==> src/rtl/ext_pkg.sv <==
// Shared definitions for the immediate/load extension unit:
// mode encodings and result FIFO depth.
package ext_pkg;

    typedef enum logic [2:0] {
        MODE_ZIMM = 3'd0,
        MODE_SIMM = 3'd1,
        MODE_LUI  = 3'd2,
        MODE_LBU  = 3'd3,
        MODE_LB   = 3'd4,
        MODE_LHU  = 3'd5,
        MODE_LH   = 3'd6,
        MODE_WORD = 3'd7
    } ext_mode_e;

    localparam int EXT_DEPTH = 2;

endpackage

==> src/rtl/ext_core.sv <==
// Combinational extract/extend stage: selects the immediate, byte or halfword
// for the requested mode and flags misaligned halfword/word accesses.
module ext_core
    import ext_pkg::*;
#(
    parameter int DATA_W = 32,
    parameter int IMM_W  = 16,
    parameter int OFF_W  = $clog2(DATA_W / 8)
) (
    input  ext_mode_e          mode,
    input  logic [DATA_W-1:0]  data,
    input  logic [OFF_W-1:0]   off,
    output logic [DATA_W-1:0]  result,
    output logic               err
);

    logic [DATA_W-1:0] shifted;

    // Little-endian lanes: bringing the addressed byte down to bit 0.
    assign shifted = data >> {off, 3'b000};

    always_comb begin
        result = '0;
        err    = 1'b0;
        case (mode)
            MODE_ZIMM: begin
                for (int i = 0; i < IMM_W; i++) result[i] = data[i];
            end
            MODE_SIMM: begin
                for (int i = 0; i < DATA_W; i++)
                    result[i] = (i < IMM_W) ? data[i] : data[IMM_W-1];
            end
            MODE_LUI: begin
                for (int i = 0; i < IMM_W; i++) result[DATA_W-IMM_W+i] = data[i];
            end
            MODE_LBU: begin
                result[7:0] = shifted[7:0];
            end
            MODE_LB: begin
                for (int i = 0; i < DATA_W; i++)
                    result[i] = (i < 8) ? shifted[i] : shifted[7];
            end
            MODE_LHU: begin
                if (off[0]) err = 1'b1;
                else        result[15:0] = shifted[15:0];
            end
            MODE_LH: begin
                if (off[0]) begin
                    err = 1'b1;
                end else begin
                    for (int i = 0; i < DATA_W; i++)
                        result[i] = (i < 16) ? shifted[i] : shifted[15];
                end
            end
            MODE_WORD: begin
                if (off != '0) err = 1'b1;
                else           result = data;
            end
            default: begin
                result = '0;
                err    = 1'b0;
            end
        endcase
    end

endmodule

==> src/rtl/ext_unit.sv <==
// Extension unit top: computes the extended result on acceptance and queues it
// in a small FIFO with valid/ready handshakes on both sides.
module ext_unit
    import ext_pkg::*;
#(
    parameter int DATA_W = 32,
    parameter int IMM_W  = 16,
    parameter int OFF_W  = $clog2(DATA_W / 8)
) (
    input  logic              clk,
    input  logic              reset,
    input  logic              in_valid,
    output logic              in_ready,
    input  logic [2:0]        in_mode,
    input  logic [DATA_W-1:0] in_data,
    input  logic [OFF_W-1:0]  in_off,
    input  logic              flush,
    output logic              out_valid,
    input  logic              out_ready,
    output logic [DATA_W-1:0] out_data,
    output logic              out_err
);

    localparam logic [1:0] FULL_COUNT = 2'(EXT_DEPTH);

    logic [DATA_W-1:0] core_result;
    logic              core_err;

    logic [DATA_W:0]   mem_q [EXT_DEPTH];
    logic [DATA_W:0]   mem_d [EXT_DEPTH];
    logic              wr_ptr_q, wr_ptr_d;
    logic              rd_ptr_q, rd_ptr_d;
    logic [1:0]        count_q, count_d;
    logic              push, pop;

    ext_core #(
        .DATA_W (DATA_W),
        .IMM_W  (IMM_W),
        .OFF_W  (OFF_W)
    ) u_core (
        .mode   (ext_mode_e'(in_mode)),
        .data   (in_data),
        .off    (in_off),
        .result (core_result),
        .err    (core_err)
    );

    // Handshakes depend only on registered count, so out_ready never reaches in_ready.
    assign in_ready  = reset && (count_q != FULL_COUNT);
    assign out_valid = reset && (count_q != 2'd0);
    assign out_data  = out_valid ? mem_q[rd_ptr_q][DATA_W-1:0] : '0;
    assign out_err   = out_valid ? mem_q[rd_ptr_q][DATA_W]     : 1'b0;

    assign push = in_valid && in_ready && !flush;
    assign pop  = out_valid && out_ready && !flush;

    always_comb begin
        mem_d    = mem_q;
        wr_ptr_d = wr_ptr_q;
        rd_ptr_d = rd_ptr_q;
        count_d  = count_q;
        if (flush) begin
            wr_ptr_d = 1'b0;
            rd_ptr_d = 1'b0;
            count_d  = 2'd0;
        end else begin
            if (push) begin
                mem_d[wr_ptr_q] = {core_err, core_result};
                wr_ptr_d        = ~wr_ptr_q;
            end
            if (pop) rd_ptr_d = ~rd_ptr_q;
            case ({push, pop})
                2'b10:   count_d = count_q + 2'd1;
                2'b01:   count_d = count_q - 2'd1;
                default: count_d = count_q;
            endcase
        end
    end

    always_ff @(posedge clk or negedge reset) begin
        if (!reset) begin
            for (int i = 0; i < EXT_DEPTH; i++) mem_q[i] <= '0;
            wr_ptr_q <= 1'b0;
            rd_ptr_q <= 1'b0;
            count_q  <= 2'd0;
        end else begin
            for (int i = 0; i < EXT_DEPTH; i++) mem_q[i] <= mem_d[i];
            wr_ptr_q <= wr_ptr_d;
            rd_ptr_q <= rd_ptr_d;
            count_q  <= count_d;
        end
    end

endmodule

==> config.mk <==
export PLATFORM = asap7
export DESIGN_NAME = ext_unit
export DESIGN_NICKNAME = d
export VERILOG_FILES = /design/src/rtl/ext_pkg.sv /design/src/rtl/ext_core.sv /design/src/rtl/ext_unit.sv
export SDC_FILE = /design/constraint.sdc
export NUM_CORES = 1
export LEC_CHECK = 0
export BUFFER_PORTS_ARGS = -buffer_cell BUFx2_ASAP7_75t_R
export CAP_MARGIN = 20
export CELL_PAD_IN_SITES_DETAIL_PLACEMENT = 0
export CELL_PAD_IN_SITES_GLOBAL_PLACEMENT = 1
export CORE_MARGIN = 2
export CORE_UTILIZATION = 42
export CORNER = TC
export DETAILED_ROUTE_END_ITERATION = 8
export HOLD_SLACK_MARGIN = 3.0
export PLACE_DENSITY = 0.77
export SETUP_SLACK_MARGIN = 30.0
export SLEW_MARGIN = 20
export SYNTH_ARGS = -nofsm -noshare
export SYNTH_HDL_FRONTEND = slang
export SYNTH_SLANG_ARGS = --single-unit
==> constraint.sdc <==
# times in ps, capacitances in fF
create_clock -name clk -period 230 [get_ports clk]
set_input_delay 46 -clock clk [delete_from_list [all_inputs] [get_ports clk]]
set_output_delay 46 -clock clk [all_outputs]
set_load 2 [all_outputs]
Word level (Yosys, flattened, before mapping):

Cells that the tools add are included.
W data, S select, Z words.

* add/sub/neg operators: 2
* order comparisons: 3
* equality and inequality tests: 10
* shifts and indexed selects: 1
* multiplexer cells: 23
* bitwise gates (word level): 5
* reductions and logical operators: 18

Operators with widths (count)
* $mux W33: 4
* $mux W32: 3
* $pmux W16 S5: 1
* $pmux W8 S5: 2
* $bwmux W66: 1
* $demux W33 S1: 1
* $shr A32 B5 Y16: 1
* $mux W16: 1
* $eq A3 B3 Y1 const B: 4
* $reduce_bool A2 Y1: 4
* $logic_and A1 B1 Y1: 7
* $mux W1: 7
* $eq A3 B2 Y1 const B: 2
* $reduce_or A2 Y1: 3
* $ge A2 B2 Y1 const B: 2
* $not A1 Y2: 2
* $pmux W2 S2: 1
* $eq A3 B1 Y1 const B: 1
* $logic_not A3 Y1: 1
* $not A1 Y1: 3
* $reduce_bool A3 Y1: 1
* $add A2 B1 Y2 const B: 1
* $eq A2 B1 Y1 const B: 1
* $eq A2 B2 Y1 const B: 1
* 7 further kinds: 7

* flip-flop bits (word level): 70
* input bits: 42
* output and inout bits: 35
* word-level logic and storage cells: 67

Depth between registers and ports, before layout:

Gate-level depths: netlist of run 1.

* depth after elaboration: 7
* mapped depth: 8
* depth with buffers taken out: 5

By module:

From an unflattened synthesis of run 1, not the netlist that was laid out.

* cell total of the unflattened synthesis: 500
* area total of the unflattened synthesis: 66.572 µm²

By module, submodules not included
* ext_unit: times used 1, cells each 360, area an instance 53.042 µm², sequential area each 26.536 µm²
* ext_core: times used 1, cells each 140, area an instance 13.530 µm², sequential area each 0.000 µm²

Worst setup path before layout of run 1:

Ideal clock, no wire load.

* path type: input port to flip-flop
* start point: in in_mode[0]
* end point: reg mem_q[16] (netlist name)
* arrival time: 225.0 ps
* path slack: -23.6 ps
* stages: 7
* buffers on the path: 2
* cells stage by stage: BUFx4f NOR2x1 AND3x1 AO32x2 AOI211x1 BUFx6f AOI22x1

* longest elaborated chain between the ends: 3

RTL lines
* start: declaration: RTL line ext_unit.sv:14 `input logic [2:0] in_mode,`
* $eq A3 B3 Y1, or another cell as far along: RTL line ext_core.sv:25 `case (mode)`
* $pmux W16 S5 *: RTL line ext_core.sv:25
* $bwmux W66 *: RTL line ext_unit.sv:68 `mem_d[wr_ptr_q] = {core_err, core_result};`
* end: declaration: RTL line ext_unit.sv:29 `logic [DATA_W:0] mem_q [EXT_DEPTH];`

Every way passes the cells marked *; elsewhere a longest branch is shown, timed or not.
A chain may end at the register's enable or synchronous reset.

Worst setup path after layout of run 1:

* start point: reg count_q[1]
* end point: out out_data[7]

* longest elaborated chain between the ends: 3

RTL lines
* start: declaration: RTL line ext_unit.sv:33 `logic [1:0] count_q, count_d;`
* start signal: assignment: RTL line ext_unit.sv:90 `count_q <= count_d;`
* $reduce_bool A2 Y1: RTL line ext_unit.sv:50 `assign out_valid = reset && (count_q != 2'd0);`
* $logic_and A1 B1 Y1: RTL line ext_unit.sv:50
* $mux W32: RTL line ext_unit.sv:51 `assign out_data = out_valid ? mem_q[rd_ptr_q][DATA_W-1:0] : '0;`
* end: declaration: RTL line ext_unit.sv:20 `output logic [DATA_W-1:0] out_data,`

Every way passes these cells.

==> flow_summary.toml, run 1 <==
[final_layout]
fin_nets = 739
regArea_sq_um = 26.5
multiInputGateArea_sq_um = 36.8
syn_to_final_growth_pct = 37.0
drive_gt1_frac = 0.427
instances_no_fill = 794
fillCellCount = 825
antenna_cells = 0
post-route-util = 0.592

[critical_path]
slowest_delay_ps = 66
path_cells = "INVx2 -> OA21x2 -> BUFx4f -> OA211x2 -> BUFx6f"
r2r_start = "count_q[0]$_DFFE_PN0P_"
path_buf_inv = 3
crit_required_ps = 184
r2r_cells = 7
crit_family = "compound AO/OA/AOI/OAI gates"
r2r-end = "mem_q[4]$_DFFE_PN0P_"
cp_slowest_cell = "DFFASRHQNx1"
crit_type = "reg -> out"
cp-start-kind = "register"
worstSetupEndpointType = "output pin"
r2r_slack_ps = -51
arrival_ps = 263
path_max_fanout = 12
cp-startpoint = "count_q[1]$_DFFE_PN0P_"

[route]
wl_m2_microns = 614
dr_wl_m4_microns = 182
postRouteAntennaNets = 0
m3_length_microns = 909
vias = 5515
drcViolationCount = 0
avgViaCountPerCell = 6.95
drtPass1Iterations = 4
wl_microns = 1770
wl_per_cell_microns = 2.23
drt_iter0_drc = 153

[clock_tree]
cts_buffers = 9
clock-sinks = 70
clockBufferDepth = 2
cts_tree = "done"
clk_latency_ps = 64
clockRootBuffer = "BUFx4"
cts.clk_slew.worst_paths_ps = 24
cts_max_level = 3

[timing]
worstMarginPinSlew_ps = 165
finClkSkew_ps = 3.51
layout_setup_ws_ps = -78.6
maxSlewViolCount = 0
rsz0062_at_grt = "true"
tns_ps = -5384
period_minus_slack_ps = 309
slew_headroom = 0.486
fmax_mhz = 3240
setup_viol = 102
timing.final.crit_share = 1.34
hold_viol = 0

[global_route]
grt_max_degree = 50
overflow = 0
grt_pass1_vias = 4984
grt_usage = 0.0745
grt_pass1_wl_microns = 2680

[pwr]
p_leak_nw = 85.7
powerDensity_mw_per_mm2 = 13100
p_comb_frac = 0.330
clkPwrFrac = 0.194
p_int_uw = 789
power.total_mw = 1.22
seqPwrFrac = 0.476
p_sw_uw = 427
ir_worst_vdd_mv = 3.75
switching_share = 0.351

[place]
portBuffers = 76
finalWeightedCongestion = 0.547
place_ws_ps = -29.0
place_inst = 744
dp.final_hpwl_microns = 1270

[yosys]
syn_inst = 494
syn_avg_cell_area_sq_um = 0.137
ys_warn_count = 1
synth_cell_type_count = 34
ys_ff_latch = 70
synth_seq_area_share = 0.393
syn_area_sq_um = 67.6

[floorplan]
dieWidth_microns = 16.7
ios = 77
coreArea_sq_um = 156
die_area_sq_um = 278
fp-row-count = 46
die_h_microns = 16.7
start_util = 0.432

[outcome]
status = "complete, but fails checks"
violations = "negative setup slack"

[min_path]
hold_end = "count_q[1]$_DFFE_PN0P_"
min_path_cells = 3
min_from = "flush"
hold_class = "in -> reg"

[job]
maxCapViolCount = 0
metrics by stage:
| stage | hold WS (ps) | area, sq um |
|---|---|---|
| floorplan | 24.8 | 73.5 |
| global placement | 56.6 | 82.0 |
| detailed placement | 57.3 | 82.0 |
| CTS | 5.51 | 88.7 |
| global route | 5.29 | 92.6 |
| finish | 8.25 | 92.6 |
layer usage:
metal | GRT usage | up-vias | part of all wire
M7 | 0 | - | 0
M6 | 0 | 0 | 0
M5 | 0.0251 | 0 | 0.035
M4 | 0.0214 | 59 | 0.10
M3 | 0.156 | 334 | 0.51
M2 | 0.159 | 3070 | 0.35
M1 | - | 2052 | -
synthesized netlist by cell type, drive strengths merged:
master / number / share of area
AOI21: 6 / 0.010
OA221: 1 / 0.0035
DFFASRHQN: 70 / 0.39
XOR2: 2 / 0.0047
AO21: 12 / 0.016
BUF: 41 / 0.052
AO221: 1 / 0.0022
AOI211: 1 / 0.0026
INV: 56 / 0.036
OR2: 2 / 0.0026
NOR2: 12 / 0.016
AND5: 3 / 0.0078
AOI22: 52 / 0.11
OR3: 3 / 0.0039
AO22: 7 / 0.014
TIEHI: 1 / 0.00065
AO211: 1 / 0.0035
AND3: 36 / 0.047
MAJ: 1 / 0.0019
XNOR2: 1 / 0.0024
OA211: 48 / 0.083
NAND2: 97 / 0.13
OA21: 21 / 0.032
AO32: 2 / 0.0037
OAI21: 7 / 0.012
AND4: 2 / 0.0030
AND2: 8 / 0.010
how the worst max path moves through the flow:
stage / to / depth (start not counted)
finish: out_data[7] / 5
global route: out_data[13] / 5
detailed placement: mem_q[42]$_DFFE_PN0P_ / 6
global placement: mem_q[42]$_DFFE_PN0P_ / 6
floorplan: mem_q[16]$_DFFE_PN0P_ / 7
CTS: out_data[28] / 5
cell usage in the layout (no fill, tap or decap), types with 7 or more instances in the layout:
master / n
AND2x2: 7
OA211x2: 48
BUFx2: 44
AO21x1: 11
DFFASRHQNx1: 70
BUFx12f: 9
BUFx4: 9
BUFx3: 44
AOI22x1: 52
NAND2x1: 80
NAND2x2: 17
OA21x2: 21
OAI21x1: 7
NOR2x1: 9
TIEHIx1: 70
AND3x1: 35
BUFx6f: 65
INVx1: 52
registers in the layout, indices dropped and copies added (netlist names):
register and count:
rd_ptr_q 1, count_q 2, wr_ptr_q 1, mem_q 66
cells by family (layout without fill, tap and decap cells):
logic type | after synthesis | count (layout) | synth area share
adders and majority gates | 1 | 1 | 0.00194
other | 1 | 70 | 0.000647
and+or+nand+nor | 163 | 163 | 0.215
buffers and inverters | 97 | 236 | 0.0885
xor gates and xnor gates | 3 | 3 | 0.00712
AOI/OAI and AO/OA | 159 | 159 | 0.294
DFF | 70 | 70 | 0.393
worst register-to-register path: stages, from the launching register on:
cell and delay [ps]:
DFFASRHQNx1 65, BUFx3 25, BUFx6f 18, AO21x1 26, OR3x2 58, BUFx6f 36, NAND2x1 16, OA21x2 23
layout make-up:
| cell class | count | area share |
|---|---|---|
| Clock inverter | 6 | 0.00819 |
| Multi-Input combinational cell | 326 | 0.397 |
| Tie cell | 70 | 0.0331 |
| Clock buffer | 10 | 0.0107 |
| Timing Repair Buffer | 164 | 0.208 |
| Sequential cell | 70 | 0.287 |
| Tap cell | 92 | 0.0290 |
| Inverter | 56 | 0.0271 |
power groups by stage:
| stage | registers [mW] | clock network [mW] | logic (mW) |
|---|---|---|---|
| after CTS | 0.573 | 0.238 | 0.379 |
| after floorplan | 0.572 | 0 | 0.286 |
| after global placement | 0.582 | 0 | 0.351 |
| after detailed placement | 0.585 | 0 | 0.353 |
| final | 0.579 | 0.236 | 0.402 |
| after global routing | 0.585 | 0.249 | 0.422 |
timing repair:
action,in CTS,in global routing
pin swaps,5,8
endpoints found under the setup margin,102,103
hold buffers,1,0
gates resized for setup,79,53
setup buffers,13,9
cloned,7,4
hold endpoints to repair,1,0
No activity file was read; power rests on OpenSTA's default activity.
==> inputs of run 2 (changes only) <==
- CORE_UTILIZATION: 42 -> 25
- GPL_TIMING_DRIVEN: not set -> 0
- PLACE_DENSITY: 0.77 -> 0.5
==> flow_summary.toml, run 2 (synthesis gave the netlist of run 1 again) <==
[critical_path]
cp-endpoint = "out_data[13]"
r2r_start = "count_q[1]$_DFFE_PN0P_"
cp-start-kind = "register"
crit_required_ps = 184
r2r_cells = 11
arrival_ps = 272
r2r_slack_ps = -78
r2r-end = "mem_q[39]$_DFFE_PN0P_"
worstSetupEndpointType = "output pin"
cp-startpoint = "count_q[1]$_DFFE_PN0P_"
cp_slowest_cell = "DFFASRHQNx1"
slowest_delay_ps = 69
path_cells = "INVx2 -> OA21x2 -> BUFx6f -> OA211x2 -> BUFx3"
path_max_fanout = 10
crit_type = "reg -> out"

[timing]
worstMarginPinSlew_ps = 120
hold_viol = 0
fmax_mhz = 3140
rsz0062_at_grt = "true"
slew_headroom = 0.626
layout_setup_ws_ps = -88.2
timing.final.crit_share = 1.38
period_minus_slack_ps = 318
finClkSkew_ps = 3.81
setup_viol = 102
maxSlewViolCount = 0

[route]
drtPass1Iterations = 3
drt_iter0_drc = 101
vias = 5752
wl_microns = 2330
drcViolationCount = 0
postRouteAntennaNets = 0
wl_per_cell_microns = 2.86
avgViaCountPerCell = 7.06

[clock_tree]
clk_latency_ps = 64
clockBufferDepth = 2
cts_tree = "done"
clockRootBuffer = "BUFx4"
clock-sinks = 70
cts_max_level = 3
cts.clk_slew.worst_paths_ps = 24
cts_buffers = 9

[global_route]
grt_use_m2 = 0.162
m4_usage = 0.0198
grt-busiest-layer = "M2"
grtUsagem3 = 0.125
grt_pass1_wl_microns = 3310
grt_usage = 0.0661
grt_max_degree = 24
overflow = 0
grt_pass1_vias = 5142

[final_layout]
antenna_cells = 0
reg_top3 = "mem_q (66), count_q (2)"
syn_to_final_growth_pct = 40.3
fin_nets = 734
final_area_sq_um = 94.8
final_common_cell = "NAND2x1"
regMostFlops = "mem_q"
drive_gt1_frac = 0.419
largest_register_ffs = 66
final_cell_mix = "NAND2x1, DFFASRHQNx1, TIEHIx1"

[place]
finalWeightedCongestion = 0.548
dp.final_hpwl_microns = 1630
portBuffers = 73
dpl_cell_area_sq_um = 83.0

[pwr]
powerDensity_mw_per_mm2 = 13100
power.total_mw = 1.24
p_leak_nw = 91.6
ir_worst_vdd_mv = 3.76

[outcome]
violations = "negative setup slack"
status = "complete, but fails checks"

[floorplan]
coreArea_sq_um = 265
die_area_sq_um = 418
fp-row-count = 60
die_h_microns = 20.4
start_util = 0.255
ios = 77
dieWidth_microns = 20.4

[job]
maxCapViolCount = 0

[min_path]
hold_class = "in -> reg"
==> run 2: cell count changes in the layout (fill, tap and decap cells not counted), moves of 2 or more <==
cell	change
OR3x2	-2
OR3x1	+2
BUFx3	-26
BUFx2	+4
BUFx6f	-3
INVx3	-2
BUFx4f	+6
BUFx12f	+10
BUFx16f	+2
==> run 2: cell type report <==
type,count,area (sq um)
Tap cell,120,3.50
Inverter,56,2.52
Tie cell,70,3.06
Clock buffer,12,1.40
Multi-Input combinational cell,327,36.7
Timing Repair Buffer,117,14.5
Fill cell,1326,170
Buffer,41,6.40
Sequential cell,70,26.5
Clock inverter,2,0.190
==> run 2: worst min-delay path by stage <==
stage                               start                     end  slack, ps  cells after the start
finish                              flush  count_q[1]$_DFFE_PN0P_          7                      3
global route                        flush  count_q[1]$_DFFE_PN0P_          4                      3
CTS                                 flush  count_q[1]$_DFFE_PN0P_          5                      3
detailed placement  mem_q[16]$_DFFE_PN0P_   mem_q[16]$_DFFE_PN0P_         57                      1
global placement    mem_q[18]$_DFFE_PN0P_   mem_q[18]$_DFFE_PN0P_         57                      1
floorplan                           reset  count_q[0]$_DFFE_PN0P_         25                      0
==> run 2: what timing repair did <==
action                                  in CTS  in global routing
endpoints found under the setup margin     104                103
gates cloned                                 7                  3
setup buffers                               15                 15
pin swaps                                   16                 13
resized for setup                           98                 42
hold endpoints to repair                    23                  0
hold buffers                                 3                  0
==> run 2: stage by stage <==
| step | utilization | TNS [ps] | hold WS, ps | setup WS, ps | std cells |
|---|---|---|---|---|---|
| floorplan | - | -579 | 24.8 | -12.9 | 563 |
| global placement | 0.311 | -21485 | 56.7 | -228 | 756 |
| detailed placement | 0.313 | -11885 | 57.1 | -137 | 758 |
| CTS | 0.342 | -5030 | 5.49 | -88.5 | 797 |
| global route | 0.358 | -8183 | 3.70 | -99.1 | 815 |
| finish | 0.358 | -7284 | 7.16 | -88.2 | 815 |
==> run 2: worst max-delay path: cells and delay by family, from the launching register on <==
kind	cells	cell delay, ps
flip-flops	1	69
buffers and inverters	3	60
AO/OA/AOI/OAI	2	74
==> run 2: per-layer routing <==
| metal | routed length [microns] | up-vias |
|---|---|---|
| M7 | 0 | - |
| M6 | 0 | 0 |
| M5 | 70 | 0 |
| M4 | 171 | 54 |
| M3 | 1080 | 261 |
| M2 | 1010 | 3395 |
| M1 | - | 2042 |
==> run 2: report_power, final <==
part	switching (mW)	internal (mW)
logic	0.188	0.223
clock network	0.138	0.116
registers	0.0950	0.481
==> inputs of run 3 (changes only) <==
- PLACE_DENSITY: 0.5 -> 0.51
- REMOVE_ABC_BUFFERS: not set -> 1
- SYNTH_HIERARCHICAL: not set -> 1
- SYNTH_MINIMUM_KEEP_SIZE: not set -> 0
- clock period: 230 -> 270 ps (I/O delays scaled with it)
==> flow_summary.toml, run 3 <==
[floorplan]
ios = 77
start_util = 0.257
die_area_sq_um = 413
fp-row-count = 59
coreArea_sq_um = 259
die_h_microns = 20.3
dieWidth_microns = 20.3

[yosys]
synth_comb_area_leader = "compound AO/OA/AOI/OAI gates"
synth_xor_area_frac = 0.00723
ys_warn_count = 33
ys_async_sr_fraction = 1.00
ys_ff_latch = 70
syn_inst = 500
yosys.area.top_type_share = 0.399
synth_top_cell_by_area = "DFFASRHQNx1"
synth_compound_area_frac = 0.286
syn_area_sq_um = 66.6
synth_cell_type_count = 31
synth_area_leaders = "DFFASRHQNx1, NAND2x1, OA211x2"
synth_seq_area_share = 0.399
synthTopCellsByCount = "NAND2x1, DFFASRHQNx1, INVx1"
synth-main-ff-cell = "DFFASRHQNx1"
synthSimpleGateAreaFrac = 0.211
synthAdderAreaFrac = 0
syn_avg_cell_area_sq_um = 0.133
yosysMostFrequentCell = "NAND2x1"

[clock_tree]
clock-sinks = 70
clockBufferDepth = 2
cts_buffers = 9
cts_max_level = 3
cts_tree = "done"
clk_latency_ps = 66
cts.clk_slew.worst_paths_ps = 26
clockRootBuffer = "BUFx4"

[route]
postRouteAntennaNets = 0
wl_per_cell_microns = 2.85
wl_microns = 2320
avgViaCountPerCell = 7.04
drt_iter0_drc = 75
drcViolationCount = 0
vias = 5725
drtPass1Iterations = 4

[final_layout]
regMostFlops = "mem_q"
final_cell_mix = "DFFASRHQNx1, TIEHIx1, INVx1"
reg_top3 = "mem_q (66), count_q (2)"
instances_no_fill = 813
largest_register_ffs = 66
fin_nets = 732
syn_to_final_growth_pct = 39.0
antenna_cells = 0
drive_gt1_frac = 0.495

[timing]
maxSlewViolCount = 0
finClkSkew_ps = 5.47
hold_viol = 0
timing.final.crit_share = 1.23
period_minus_slack_ps = 333
rsz0062_at_grt = "true"
fmax_mhz = 3000
layout_setup_ws_ps = -63.3
tns_ps = -3528
worstMarginPinSlew_ps = 100
setup_viol = 101
slew_headroom = 0.686

[global_route]
grt_max_degree = 42
grt_usage = 0.0667
grt_pass1_wl_microns = 3310
overflow = 0
m4_usage = 0.0178
grt_use_m2 = 0.155
grt_pass1_vias = 5283
grtUsagem3 = 0.126
grt-busiest-layer = "M2"

[pwr]
powerDensity_mw_per_mm2 = 11300
p_leak_nw = 92.5
ir_worst_vdd_mv = 2.59

[critical_path]
crit_type = "reg -> out"
cp_slowest_cell = "DFFASRHQNx1"
arrival_ps = 279
cp-start-kind = "register"
slowest_delay_ps = 72
worstSetupEndpointType = "output pin"
path_cells = "INVx3 -> BUFx16f -> BUFx10 -> NAND2x1 -> OA211x2 -> BUFx2"
path_max_fanout = 9
crit_required_ps = 216

[place]
portBuffers = 76
dp.final_hpwl_microns = 1330
place_inst = 737
finalWeightedCongestion = 0.523

[outcome]
status = "complete, but fails checks"
violations = "negative setup slack"

[min_path]
hold_class = "in -> async"

[job]
maxCapViolCount = 0
-- run 3: changes by cell type after synthesis, sizes merged, moves of 5 or more --
| cell | delta |
|---|---|
| AND2 | +5 |
| AO221 | +8 |
| OA211 | -5 |
| OA21 | +15 |
| OR3 | +14 |
| OR2 | +7 |
| AO21 | +39 |
| NAND2 | -20 |
| AO32 | +5 |
| OAI21 | -6 |
| NOR2 | -9 |
| AOI22 | -52 |
| AO22 | +10 |
-- run 3: cell type report --
class                           count  area [sq um]
Fill cell                        1314           166
Multi-Input combinational cell    340          36.5
Clock inverter                      4         0.321
Tap cell                          118          3.44
Inverter                           57          2.61
Timing Repair Buffer              141          18.4
Clock buffer                       12          1.50
Tie cell                           70          3.06
Sequential cell                    70          26.5
Timing Repair inverter              1        0.0875
-- run 3: repair_timing --
action	in CTS	in global routing
setup buffers	33	3
hold buffers	3	0
gates cloned	20	1
endpoints found under the hold margin	19	0
gates resized for setup	128	12
pin swaps	20	33
setup endpoints to repair	102	102
-- run 3: through the flow --
| step | setup WS [ps] | instance area, sq um | hold slack, ps | util | total power, mW |
|---|---|---|---|---|---|
| after global placement | -412 | 74.7 | 69.7 | 0.289 | 0.724 |
| after detailed placement | -138 | 77.9 | 62.2 | 0.301 | 0.737 |
| final | -63.3 | 92.5 | 9.39 | 0.357 | 1.04 |
| after floorplan | -134 | 65.7 | 32.8 | - | 0.664 |
| after CTS | -63.3 | 91.6 | 9.06 | 0.354 | 1.04 |
| after global routing | -75.4 | 92.5 | 7.26 | 0.357 | 1.08 |
-- run 3: worst paths after layout --
path,endpoint,cells after the start,slack [ps],from
setup / recovery,out_data[18],6,-63,rd_ptr_q$_DFFE_PN0P_
max in group asynchronous,mem_q[41]$_DFFE_PN0P_,3,227,reset
setup reg to reg,mem_q[2]$_DFFE_PN0P_,10,-30,count_q[1]$_DFFE_PN0P_
hold reg to reg,mem_q[63]$_DFFE_PN0P_,2,68,mem_q[63]$_DFFE_PN0P_
hold / removal,mem_q[34]$_DFFE_PN0P_,2,9,reset
min in group clk,count_q[1]$_DFFE_PN0P_,3,19,flush
-- run 3: power by group --
part | switching [mW] | leakage [nW] | internal (mW)
logic | 0.147 | 78.2 | 0.208
registers | 0.0754 | 12.0 | 0.380
clock network | 0.123 | 2.29 | 0.110
total | 0.345 | 92.5 | 0.697
-- run 3: layer usage --
metal  vias up  wire, microns  share of wire
M1        2055              -              -
M2        3305            949           0.41
M3         300           1080           0.46
M4          65            166          0.072
M5           0            125          0.054
M6           0              0              0
M7           -              0              0
-- run 3: cells by family after synthesis --
group / count (synthesis)
compound gates: 170
xor+xnor: 3
buf+inv: 97
flops: 70
other cells: 1
simple gates: 159
-- run 3: worst max-delay path: cells and delay by family, from the launching register on --
family	cells	cell delay (ps)
buffers and inverters	4	89
AO/OA/AOI/OAI	1	37
AND/OR/NAND/NOR	1	8
flip-flops	1	72
